### src/rtl/round_referee.sv
// Round controller and judge for rock-paper-scissors: captures moves on a button press,
// scores the round and publishes {ai, player} history. Optional debounce: REFEREE_DEBOUNCE_EN.
module round_referee #(
   parameter int unsigned WIN_SCORE       = 5,
   parameter int unsigned DEBOUNCE_CYCLES = 500000
) (
   input  logic       clock,
   input  logic       reset,
   input  logic       key_n,
   input  logic [1:0] player_move,
   input  logic [1:0] ai_choice,
   output logic [3:0] combination,
   output logic       comb_valid,
   output logic [1:0] result,
   output logic [3:0] player_score,
   output logic [3:0] ai_score,
   output logic [7:0] round_count,
   output logic       move_err,
   output logic       game_over
);

   if (WIN_SCORE < 1 || WIN_SCORE > 9 || DEBOUNCE_CYCLES < 1) begin : g_bad_param
      $error("round_referee: parameter out of range");
   end

   localparam logic [3:0] WIN = 4'(WIN_SCORE);

   localparam logic [1:0] RES_TIE    = 2'b00;
   localparam logic [1:0] RES_PLAYER = 2'b01;
   localparam logic [1:0] RES_AI     = 2'b10;

   typedef enum logic [1:0] {
      IDLE,
      JUDGE,
      PUBLISH,
      GAMEOVER
   } state_t;

   state_t state, state_nxt;

   logic       sync_1, sync_2;
   logic       press_evt;
   logic       capture, illegal;
   logic [1:0] p, a;
   logic [1:0] a_next;
   logic [1:0] outcome;

   always_ff @(posedge clock) begin
      if (!reset) begin
         sync_1 <= 1'b1;
         sync_2 <= 1'b1;
      end else begin
         sync_1 <= key_n;
         sync_2 <= sync_1;
      end
   end

`ifdef REFEREE_DEBOUNCE_EN
   localparam int unsigned DB_W = (DEBOUNCE_CYCLES > 1) ? $clog2(DEBOUNCE_CYCLES) : 1;
   localparam logic [DB_W-1:0] DB_LAST = DB_W'(DEBOUNCE_CYCLES - 1);

   logic [DB_W-1:0] db_count;
   logic            db_level;

   // db_level is the accepted key level; it flips only after DEBOUNCE_CYCLES
   // consecutive samples disagree with it, in either direction.
   always_ff @(posedge clock) begin
      if (!reset) begin
         db_count <= '0;
         db_level <= 1'b1;
      end else if (sync_2 == db_level) begin
         db_count <= '0;
      end else if (db_count == DB_LAST) begin
         db_count <= '0;
         db_level <= sync_2;
      end else begin
         db_count <= db_count + 1'b1;
      end
   end

   always_comb begin
      press_evt = db_level && !sync_2 && (db_count == DB_LAST);
   end
`else
   logic key_prev;

   always_ff @(posedge clock) begin
      if (!reset) begin
         key_prev <= 1'b1;
      end else begin
         key_prev <= sync_2;
      end
   end

   always_comb begin
      press_evt = key_prev && !sync_2;
   end
`endif

   always_ff @(posedge clock) begin
      if (!reset) begin
         state <= IDLE;
      end else begin
         state <= state_nxt;
      end
   end

   always_comb begin
      state_nxt = state;
      capture   = 1'b0;
      illegal   = 1'b0;
      case (state)
         IDLE: begin
            if (press_evt) begin
               if (player_move == 2'd3) begin
                  illegal = 1'b1;
               end else begin
                  capture   = 1'b1;
                  state_nxt = JUDGE;
               end
            end
         end
         JUDGE:    state_nxt = PUBLISH;
         PUBLISH:  state_nxt = (player_score == WIN || ai_score == WIN) ? GAMEOVER : IDLE;
         GAMEOVER: state_nxt = GAMEOVER;
         default:  state_nxt = IDLE;
      endcase
   end

   always_comb begin
      a_next = (a == 2'd2) ? 2'd0 : a + 2'd1;
      if (p == a) begin
         outcome = RES_TIE;
      end else if (p == a_next) begin
         outcome = RES_PLAYER;
      end else begin
         outcome = RES_AI;
      end
   end

   // The PUBLISH-cycle outputs (combination, comb_valid, round_count) are
   // registered on the JUDGE->PUBLISH edge so they are stable during PUBLISH.
   always_ff @(posedge clock) begin
      if (!reset) begin
         p            <= '0;
         a            <= '0;
         combination  <= '0;
         comb_valid   <= 1'b0;
         result       <= RES_TIE;
         player_score <= '0;
         ai_score     <= '0;
         round_count  <= '0;
         move_err     <= 1'b0;
         game_over    <= 1'b0;
      end else begin
         move_err   <= illegal;
         comb_valid <= (state == JUDGE);
         game_over  <= (state_nxt == GAMEOVER);
         if (capture) begin
            p <= player_move;
            a <= ai_choice;
         end
         if (state == JUDGE) begin
            result      <= outcome;
            combination <= {a, p};
            round_count <= round_count + 8'd1;
            if (outcome == RES_PLAYER && player_score != WIN) begin
               player_score <= player_score + 4'd1;
            end
            if (outcome == RES_AI && ai_score != WIN) begin
               ai_score <= ai_score + 4'd1;
            end
         end
      end
   end

endmodule

### config.mk
export PLATFORM = asap7
export DESIGN_NAME = round_referee
export DESIGN_NICKNAME = d
export VERILOG_FILES = /design/src/rtl/round_referee.sv
export SDC_FILE = /design/constraint.sdc
export NUM_CORES = 1
export LEC_CHECK = 0
export BUFFER_PORTS_ARGS = -buffer_cell BUFx3_ASAP7_75t_R
export CORE_MARGIN = 1.2
export CORE_UTILIZATION = 30
export CORNER = WC
export CTS_CLUSTER_DIAMETER = 8
export DETAILED_ROUTE_END_ITERATION = 6
export GPL_ROUTABILITY_DRIVEN = 0
export PLACE_DENSITY = 0.53
export SETUP_SLACK_MARGIN = 20.0
export SYNTH_ARGS = -nofsm -noshare
export SYNTH_HDL_FRONTEND = slang
export SYNTH_SLANG_ARGS = --single-unit
### constraint.sdc
# times in ps, capacitances in fF
create_clock -name clock -period 1000 [get_ports clock]
set_input_delay 50 -clock clock [delete_from_list [all_inputs] [get_ports clock]]
set_output_delay 50 -clock clock [all_outputs]
set_load 2 [all_outputs]
==> Word-level counts from Yosys, hierarchy flattened <==
Cells that the tools add are included.
{ "op_classes": {"n_addsub": 4, "n_eq_ne": 14, "n_mux": 11, "n_reduce_logical": 9} }
{ "op_table": {"columns": ["operator", "n"], "rows": [
  ["$eq 2x2->1 const B", 6],
  ["$mux 2", 6],
  ["$add 4x1->4 const B", 2],
  ["$add 8x1->8 const B", 1],
  ["$eq 4x3->1 const B", 2],
  ["$ne 4x3->1 const B", 2],
  ["$pmux 2 s4", 1],
  ["$eq 2x1->1 const B", 2],
  ["$eq 2x2->1", 2],
  ["$mux 1", 4],
  ["$reduce_and 2->1", 2],
  ["$logic_and 1x1->1", 3],
  ["$reduce_and 3->1", 1],
  ["$add 2x1->2 const B", 1],
  ["$logic_not 2->1", 1],
  ["$logic_not 1->1", 1],
  ["$logic_or 1x1->1", 1]
]} }
{ "word_totals": {"reg_bits": 34, "inputBits": 7, "out_inout_bits": 25, "wordCells": 52} }

==> Logic depth before layout (Yosys ltp) <==
Gate-level depths: netlist (run 1).
{ "depth": {"ltp_word": 8, "depth_mapped": 7, "mapped_depth_nobuf": 5} }

==> Worst setup path before layout (run 1) <==
OpenSTA, ideal clock, no wires.
{ "synth_timing": {"path_kind": "reg2reg", "from": "register state[1]", "to": "register a[0]", "setup_time_ps": 7.9, "t_arrival_ps": 370.9, "required_time_ps": 992.1, "path_slack_ps": 621.2, "path_stages_with_launch": 8, "n_path_buf": 2, "period_less_slack_ps": 378.8, "cell_sequence": "DFFHQNx1 > BUFx12f > INVx5 > OR4x1 > AO21x1 > OR2x2 > OA211x2 > BUFx6f"} }
{ "synth_via": {"elab_chain_len": 2} }
{ "synth_rtl": {"columns": ["item", "line", "text"], "rows": [
  ["start: declaration", "39", "state_t state, state_nxt;"],
  ["start signal: assignment", "104", "state <= state_nxt;"],
  ["$logic_not 2->1", "112", "case (state)"],
  ["$mux 1", "112", null],
  ["end signal: assignment", "161", "a <= ai_choice;"],
  ["end: declaration", "44", "logic [1:0] p, a;"]
]} }
Every way passes these cells.
A chain may end at the register's enable or synchronous reset.

==> Final worst setup path (run 1) <==
{ "layout_timing": {"from": "register state[1]", "to": "register round_count[7]"} }
{ "layout_via": {"elab_chain_len": 1} }
{ "layout_rtl": {"columns": ["item", "line", "text"], "rows": [
  ["$eq 2x1->1", "163", "if (state == JUDGE) begin"],
  ["end signal: assignment", "166", "round_count <= round_count + 8'd1;"],
  ["end: declaration", "17", "output logic [7:0] round_count,"]
]} }
Every way passes these cells.

==> metrics.csv, run 1 <==
metric;value;unit
status;finished, final reports clean;
nFillCells;399;
cts_sinks;34;
critPathRequiredTime;1056;ps
cts_made_buffers;5;
insertion_delay;77;ps
wl;425;um
io_pins;32;
port_buffers;31;
vias;1618;
initial_core_util;31.6;%
grt_pass1_wl;686;um
viasPerCell;5.70;
clkSlewWorstSetupHoldPaths;50;ps
holdWs;14.1;ps
power_leakage;404;nW
root_buffer;BUFx2;
startpoint_type;register;
fin_crit;419;ps
cts_buffer_depth;2;
total_power;57.4;uW
final_cell_mix;34 x DFFHQNx1, 33 x INVx1, 31 x BUFx3, 13 x OR3x1;
period_share;41.9;%
hp-start;key_n;
max_cap_viol_count;0;
synth_fp_nets;204;
reg2reg_from;state[1];
ys_seq_area_share;40.5;%
nets;226;
dp_hpwl;320;um
final_core_util;36.5;%
cts_setup_buffers;0;
drt_iter0_drc;43;
ys_warn_count;1;
p_per_area;2030;nW/um^2
hold_viol_final;0;
fp-row-count;32;
max_slew_margin;56.5;%
final_antenna_net_count;0;
area_growth;15.2;%
syn_area_per_cell;0.124;sq um
grt_max_degree;36;
worstSetupPathType;reg -> reg;
grt_pass1_vias;1532;
cts_tree;built;
syn_inst;197;
dieWidth;11.4;um
drc;0;
min_path_type;in -> reg;
setup_viol;0;
die_h;11.4;um
grt_usage;4.04;%
die_area;131;sq um
synth.cell_area;24.5;sq um
core;77.4;sq um
cp.arrival;474;ps
grt_overflow;0;
drtPass1Iterations;3;
synth_seq_cells;34;
drive_above_1_share;36.8;%
layout_commonest_cell;DFFHQNx1;
cts_max_level;2;
fmax;2390;MHz
cp-end-kind;register;
finalClockSkew;7.12;ps
crit_fanout;8;
wire_per_inst;1.50;um
worst_pin_slew;139;ps
ir_drop;0.000574;V
yosysUniqueCellTypes;28;
slew_viol_final;0;
setup_tns;0;ps
startpoint;state[1];
num_antenna_cells;0;
rsz0062_at_grt;false;
area by class of cell:
type	instances	area, sq um	share of cell area [%]
well taps	64	1.87	6.61
clock buffers	8	0.758	2.68
flip-flops and latches	34	9.91	35.1
inverters	36	1.68	5.94
multi-input cells	108	11.1	39.3
repair buffers	34	2.93	10.4
where the power goes:
part           total (mW)  internal (mW)  leakage (nW)  switching (mW)
clock network      0.0199        0.00943          11.8          0.0105
registers          0.0328         0.0322          88.5        0.000572
logic             0.00463        0.00208           304         0.00224
total              0.0574         0.0437           404          0.0133
cell usage after synthesis, drive strengths merged:
library cell	n	area, sq um
OA21	9	0.919
AOI21	3	0.350
NOR3	4	0.642
AO21	9	0.787
OR4	6	0.612
OR3	13	1.14
AND3	12	1.05
AO221	1	0.146
INV	36	1.68
OR2	5	0.437
AND5	1	0.117
BUF	19	1.82
OA31	1	0.219
XNOR2	3	0.496
NOR2	2	0.175
DFFHQN	34	9.91
NAND2	8	0.700
AND2	7	0.612
OA211	12	1.40
OAI21	5	0.583
AND4	7	0.714
cell families after synthesis:
family / synth area share (%)
flip-flops: 40.5
AND/OR/NAND/NOR: 25.3
buffers and inverters: 14.3
AO/OA/AOI/OAI: 18.0
XOR/XNOR: 2.02
flip-flops by register name, summed over array words and instances, names as in the netlist:
signal / count
state: 2
ai_score: 4
comb_valid: 1
move_err: 1
a: 2
game_over: 1
combination: 4
sync_1: 1
key_prev: 1
result: 2
sync_2: 1
p: 2
player_score: 4
round_count: 8
through the flow:
stage / instance area [sq um] / worst slack [ps] / instances
2_1_floorplan: 24.5 / 621 / 197
3_3_place_gp: 27.3 / 595 / 273
3_5_place_dp: 27.3 / 590 / 273
4_1_cts: 28.2 / 582 / 284
5_1_grt: 28.2 / 568 / 284
6_report: 28.2 / 581 / 284
routing by layer:
metal / GRT usage [%] / vias up / wire length [um] / share of wire [%]
M1: - / 690 / - / -
M2: 8.93 / 841 / 189 / 44
M3: 6.88 / 65 / 181 / 43
M4: 2.12 / 22 / 35 / 8.2
M5: 2.07 / 0 / 19 / 4.5
M6: 0 / 0 / 0 / 0
M7: 0 / - / 0 / 0
worst max-delay path, cell delays in order (launching register included):
cell and delay (ps):
DFFHQNx1 142, INVx5 34, OR3x1 69, OR4x1 86
OAI21x1 25, AND3x1 38
repair_timing:
action / in CTS / in global routing
endpoints found under the setup margin: 0 / 0
hold buffers: 3 / 0
hold endpoints to repair: 2 / 0
resized for setup: 0 / 0
worst paths after layout:
path | endpoint | slack, ps | cells after the start
worst max-delay path | round_count[7] | 581 | 5
worst min-delay path | sync_1 | 14 | 4
worst max register to register | round_count[7] | 581 | 5
worst min register to register | sync_2 | 68 | 1
(Power assumes the default switching activity.)
==> run 2, diff against run 1 <==
--- a/config.mk
+++ b/config.mk
@@ -5,6 +5,7 @@
 export SDC_FILE = /design/constraint.sdc
 export NUM_CORES = 1
 export LEC_CHECK = 0
+export ABC_AREA = 1
 export BUFFER_PORTS_ARGS = -buffer_cell BUFx3_ASAP7_75t_R
 export CORE_MARGIN = 1.2
 export CORE_UTILIZATION = 30
==> constraint.sdc (replaced) <==
# times in ps, capacitances in fF
create_clock -name clock -period 410 [get_ports clock]
set_input_delay 20.5 -clock clock [delete_from_list [all_inputs] [get_ports clock]]
set_output_delay 20.5 -clock clock [all_outputs]
set_load 2 [all_outputs]
==> metrics.csv, run 2 <==
metric;value;unit;change
m3_length;189;um;was 181 um
async_flop_share;0;%;unchanged
rsz0062_at_grt;false;;unchanged
final.setup.worst_slack;42.2;ps;was 581 ps
synth_seq_cells;34;;unchanged
initial_core_util;31.2;%;was 31.6%
max_cap_viol_count;0;;unchanged
ys_seq_area_share;39.4;%;was 40.5%
slew_viol_final;0;;unchanged
drt_iter0_drc;21;;was 43
final_cell_mix;34 x DFFHQNx1, 31 x BUFx3, 28 x INVx1, 24 x BUFx2, 17 x AOI21x1;;was 34 x DFFHQNx1, 33 x INVx1, 31 x BUFx3, 13 x OR3x1
drc;0;;unchanged
largest-register;round_count;;unchanged
ir_drop;0.00115;V;was 0.000574 V
p_per_area;4590;nW/um^2;was 2030 nW/um^2
crit_fanout;7;;was 8
period_share;89.7;%;was 41.9%
power_leakage;434;nW;was 404 nW
wl;439;um;was 425 um
setup_tns;0;ps;unchanged
fmax;2720;MHz;was 2390 MHz
cts_made_buffers;5;;unchanged
drive_above_1_share;37.9;%;was 36.8%
cts_max_level;2;;unchanged
synth_largest_area_cell;DFFHQNx1;;unchanged
cts_sinks;34;;unchanged
cp-end-kind;register;;unchanged
grt_max_degree;19;;was 36
fin_crit;368;ps;was 419 ps
vias;1623;;was 1618
die_area;134;sq um;was 131 sq um
ys_warn_count;1;;unchanged
worstRegToRegCells;6;;was 5
dieWidth;11.6;um;was 11.4 um
cts_tree;built;;unchanged
synth_fa_ha_area_share;0;%;unchanged
synth_compound_area_share;21.1;%;was 18.0%
io_pins;32;;unchanged
synth_top_area_share;39.4;%;was 40.5%
reg2reg_to;player_score[1];;was round_count[7]
cts_buffer_depth;2;;unchanged
die_h;11.6;um;was 11.4 um
hold_depth;3;;was 4
fin_cells;309;;was 284
grt_usage;4.26;%;was 4.04%
worst_pin_slew;133;ps;was 139 ps
worstSetupPathType;reg -> reg;;unchanged
fin_area;31.5;sq um;was 28.2 sq um
insertion_delay;78;ps;was 77 ps
synth_area_leaders;DFFHQNx1 39%, AOI21x1 7.9%, NAND3x1 6.4%;;was DFFHQNx1 40%, INVx1 5.9%, OA211x2 5.7%
syn_area_per_cell;0.131;sq um;was 0.124 sq um
synth_fp_nets;199;;was 204
max_slew_margin;58.5;%;was 56.5%
min_path_type;in -> reg;;unchanged
nets;249;;was 226
startpoint_type;register;;unchanged
synth_comb_area_leader;simple AND/OR/NAND/NOR gates;;unchanged
root_buffer;BUFx2;;unchanged
route.m4.wl;27;um;was 35 um
place_ws;43.3;ps;was 590 ps
cp.arrival;422;ps;was 474 ps
num_antenna_cells;0;;unchanged
reg2reg_from;a[1];;was state[1]
wire_per_inst;1.42;um;was 1.50 um
dpl_cell_area;29.6;sq um;was 27.3 sq um
synth_commonest_cells;34 x DFFHQNx1, 28 x INVx1, 17 x AOI21x1, 16 x NOR2x1, 14 x AO21x1;;was 34 x DFFHQNx1, 33 x INVx1, 13 x BUFx2, 13 x OR3x1
dp_hpwl;334;um;was 320 um
hp-start;reset;;was key_n
synth.cell_area;25.2;sq um;was 24.5 sq um
layout_commonest_cell;DFFHQNx1;;unchanged
core;80.8;sq um;was 77.4 sq um
port_buffers;31;;unchanged
hold_viol_final;0;;unchanged
yosysUniqueCellTypes;25;;was 28
ff2ff_setup_slack;42;ps;was 581 ps
grt_overflow;0;;unchanged
final_antenna_net_count;0;;unchanged
largest_reg_flops;8;;unchanged
yosys.area_share.simple;25.1;%;was 25.3%
yosys.cell_count.top_type;DFFHQNx1;;unchanged
grt_pass1_wl;738;um;was 686 um
synth-main-ff-cell;DFFHQNx1;;unchanged
fp-row-count;33;;was 32
finalClockSkew;7.69;ps;was 7.12 ps
syn_inst;192;;was 197
clkSlewWorstSetupHoldPaths;50;ps;about the same
status;finished, final reports clean;;unchanged
critPathRequiredTime;465;ps;was 1056 ps
hold_end;sync_2;;was sync_1
area_growth;24.9;%;was 15.2%
viasPerCell;5.25;;was 5.70
grt_pass1_vias;1615;;was 1532
placedCellCount;286;;was 273
drtPass1Iterations;4;;was 3
setup_viol;0;;unchanged
total_power;144;uW;was 57.4 uW
synth-xor-area-share;5.90;%;was 2.02%
m2Wirelength;206;um;was 189 um
run 2: cell types whose count changed after synthesis, moves of 8 or more:
cell and delta:
AOI21x1 +14, NOR2x1 +14, OR3x1 -13, OA211x2 -11
NAND3x1 +10, BUFx2 -8
run 2: what timing repair did:
item	in CTS	in global routing
setup endpoints to repair	0	1
hold buffers	14	0
setup buffers	0	1
gates resized for setup	0	1
hold endpoints to repair	14	0
run 2: kinds of logic after synthesis:
family,count (synthesis)
flops,34
compound gates,50
xor+xnor,9
buf+inv,42
simple gates,57
run 2: layout make-up:
type                            instances  area, sq um
Sequential cell                        34         9.91
Clock buffer                            8        0.758
Inverter                               36         1.71
Multi-Input combinational cell        116         13.2
Timing Repair Buffer                   49         4.02
Fill cell                             425         49.4
Tap cell                               66         1.92
run 2: stage by stage:
| stage | util, % | hold slack, ps |
|---|---|---|
| 6_report | 38.9 | 2.33 |
| 3_5_place_dp | 36.6 | 52.4 |
| 5_1_grt | 38.9 | 1.69 |
| 2_1_floorplan | - | 24.6 |
| 3_3_place_gp | 36.6 | 52.5 |
| 4_1_cts | 38.8 | 3.44 |
run 2: routing by layer:
metal	vias to the layer above	GRT usage [%]	share of wire [%]
M7	-	0	0
M6	0	0	0
M3	56	7.50	43
M1	704	-	-
M5	0	1.50	3.2
M2	843	10.2	47
M4	20	1.75	6.2
run 2: where the power goes:
| group | leakage (nW) | total [mW] | internal (mW) | switching (mW) |
|---|---|---|---|---|
| Clock | 11.8 | 0.0487 | 0.0230 | 0.0257 |
| Combinational | 333 | 0.0160 | 0.00668 | 0.00898 |
| Sequential | 88.5 | 0.0798 | 0.0785 | 0.00122 |
run 2: worst max-delay path by stage:
stage,start,to,slack (ps),depth (start not counted)
finish,a[1],player_score[1],42,6
global route,state[0],round_count[5],20,8
floorplan,a[1],ai_score[2],69,5
global placement,state[0],round_count[5],49,8
detailed placement,state[0],round_count[5],43,8
CTS,state[0],round_count[5],36,8
run 2: critical path, cell delays in order, from the launching register on:
cell and delay (ps):
DFFHQNx1 128, NAND2x1 32, XOR2x1 48, NAND2x1 42, INVx3 32, AO21x1 41, AOI21x1 18
==> run 3, diff against run 2 <==
--- a/config.mk
+++ b/config.mk
@@ -13,7 +13,7 @@
 export CTS_CLUSTER_DIAMETER = 8
 export DETAILED_ROUTE_END_ITERATION = 6
 export GPL_ROUTABILITY_DRIVEN = 0
-export PLACE_DENSITY = 0.53
+export PLACE_DENSITY = 0.54
 export SETUP_SLACK_MARGIN = 20.0
 export SYNTH_ARGS = -nofsm -noshare
 export SYNTH_HDL_FRONTEND = slang
==> constraint.sdc (replaced) <==
# times in ps, capacitances in fF
create_clock -name clock -period 310 [get_ports clock]
set_input_delay 15.5 -clock clock [delete_from_list [all_inputs] [get_ports clock]]
set_output_delay 15.5 -clock clock [all_outputs]
set_load 2 [all_outputs]
==> metrics.csv, run 3 (same netlist as run 2, synthesis figures left out) <==
metric;value;unit;change
crit_chain;BUFx3, XOR2x1, NOR2x1, AOI21x1, AO21x1, AOI21x1;;was NAND2x1, XOR2x1, NAND2x1, INVx3, AO21x1, AOI21x1
finalClockSkew;7.06;ps;was 7.69 ps
insertion_delay;76;ps;was 78 ps
drc;0;;unchanged
nets;286;;was 249
vias;1824;;was 1623
regArea;9.91;sq um;unchanged
max_cap_viol_count;0;;unchanged
grt_pass1_vias;1802;;was 1615
slowest_delay;111;ps;was 128 ps
grt_usage;4.43;%;was 4.26%
slew_viol_final;0;;unchanged
switching_share;26.1;%;was 24.8%
cts_sinks;34;;unchanged
cp-end-kind;register;;unchanged
holdWs;10.9;ps;was 2.33 ps
violations;negative setup slack;;
period_share;111;%;was 89.7%
fin_area;34.7;sq um;was 31.5 sq um
p_clk_share;27.7;%;was 33.7%
cts_made_buffers;5;;unchanged
drt_iter0_drc;34;;was 21
pwr-share-seq;57.8;%;was 55.2%
die_area;134;sq um;unchanged
power_leakage;527;nW;was 434 nW
port_buffers;31;;unchanged
critPathRequiredTime;364;ps;was 465 ps
num_antenna_cells;0;;unchanged
die_h;11.6;um;unchanged
dpl_cell_area;31.9;sq um;was 29.6 sq um
hold_viol_final;0;;unchanged
p_per_area;5230;nW/um^2;was 4590 nW/um^2
final_cell_mix;44 x BUFx2, 44 x BUFx3, 34 x DFFHQNx1, 26 x INVx1, 18 x AOI21x1;;was 34 x DFFHQNx1, 31 x BUFx3, 28 x INVx1, 24 x BUFx2, 17 x AOI21x1
largest-register;round_count;;unchanged
fp-row-count;33;;unchanged
drtPass1Iterations;3;;was 4
wl;466;um;was 439 um
cts_max_level;2;;unchanged
slowest_stage;DFFHQNx1;;unchanged
area_growth;37.8;%;was 24.9%
total_power;182;uW;was 144 uW
viasPerCell;5.29;;was 5.25
multi_input_area;13.3;sq um;was 13.2 sq um
cp.arrival;397;ps;was 422 ps
grt_max_degree;18;;was 19
worstSetupPathType;reg -> reg;;unchanged
crit_fanout;5;;was 7
cts_tree;built;;unchanged
nFillCells;431;;was 425
largest_reg_flops;8;;unchanged
p_switching;47.5;uW;was 35.9 uW
fmax;2920;MHz;was 2720 MHz
final_antenna_net_count;0;;unchanged
cts_buffer_depth;2;;unchanged
grt_pass1_wl;778;um;was 738 um
ir_drop;0.00169;V;was 0.00115 V
rsz0062_at_grt;true;;was false
fin_crit;343;ps;was 368 ps
min_path_type;in -> reg;;unchanged
wire_per_inst;1.35;um;was 1.42 um
clkSlewWorstSetupHoldPaths;48;ps;was 50 ps
worst_pin_slew;151;ps;was 133 ps
internal_power;134;uW;was 108 uW
setup_tns;-282;ps;was 0 ps
pwr-share-comb;14.5;%;was 11.1%
status;finished, violations left;;was finished, final reports clean
drive_above_1_share;47.3;%;was 37.9%
max_slew_margin;52.9;%;was 58.5%
io_pins;32;;unchanged
root_buffer;BUFx2;;unchanged
setup_viol;12;;was 0
dieWidth;11.6;um;unchanged
core;80.8;sq um;unchanged
dp_hpwl;345;um;was 334 um
startpoint_type;register;;unchanged
initial_core_util;31.2;%;unchanged
final.setup.worst_slack;-32.6;ps;was 42.2 ps
grt_overflow;0;;unchanged
crit_top_cell;AOI21x1;;was NAND2x1
## run 3: through the flow
step           cells  worst slack [ps]  util [%]
2_1_floorplan    192             -27.4         -
3_3_place_gp     316             -28.9      39.4
3_5_place_dp     316             -36.1      39.4
4_1_cts          342             -32.1      42.4
5_1_grt          345             -44.3      43.0
6_report         345             -32.6      43.0
## run 3: worst max-delay path: cells and delay by family, from the launching register on
family | cells | cell delay, ps
buffers and inverters | 1 | 45
flip-flops | 1 | 111
AND/OR/NAND/NOR | 1 | 31
XOR/XNOR | 1 | 39
AO/OA/AOI/OAI | 3 | 95
## run 3: power groups by stage
stage          combinational, mW  clock [mW]  sequential, mW
2_1_floorplan             0.0148           0           0.110
3_3_place_gp              0.0211           0           0.110
3_5_place_dp              0.0212           0           0.110
4_1_cts                   0.0260      0.0513           0.105
5_1_grt                   0.0279      0.0543           0.105
6_report                  0.0264      0.0503           0.105
## run 3: cell type report
type	count	share of cell area [%]
timing repair buffer	85	21.1
clock buffer	7	1.47
inverter	36	5.08
tap	66	5.54
multi-input combinational	117	38.2
sequential	34	28.5
## run 3: timing repair
action / 4_1_cts / 5_1_grt
endpoints found under the setup margin: 27 / 32
endpoints found under the hold margin: 6 / 0
pin swaps: 15 / 7
setup buffers: 9 / 4
hold buffers: 10 / 0
gates resized for setup: 17 / 9
cloned: 1 / 0
## run 3: path summary, 6_finish.rpt
path / slack [ps] / cells after the start / start / to
worst max-delay path: -33 / 6 / a[1] / ai_score[3]
worst max register to register: -33 / 6 / a[1] / ai_score[3]
worst min register to register: 68 / 1 / sync_1 / sync_2
worst min-delay path: 11 / 3 / reset / sync_2
## run 3: layer usage
metal	vias to the layer above	routed length [um]	global-route usage, %
M1	778	-	-
M2	953	196	9.81
M3	73	210	8.29
M4	20	43	2.19
M5	0	16	1.47
M6	0	0	0
M7	-	0	0
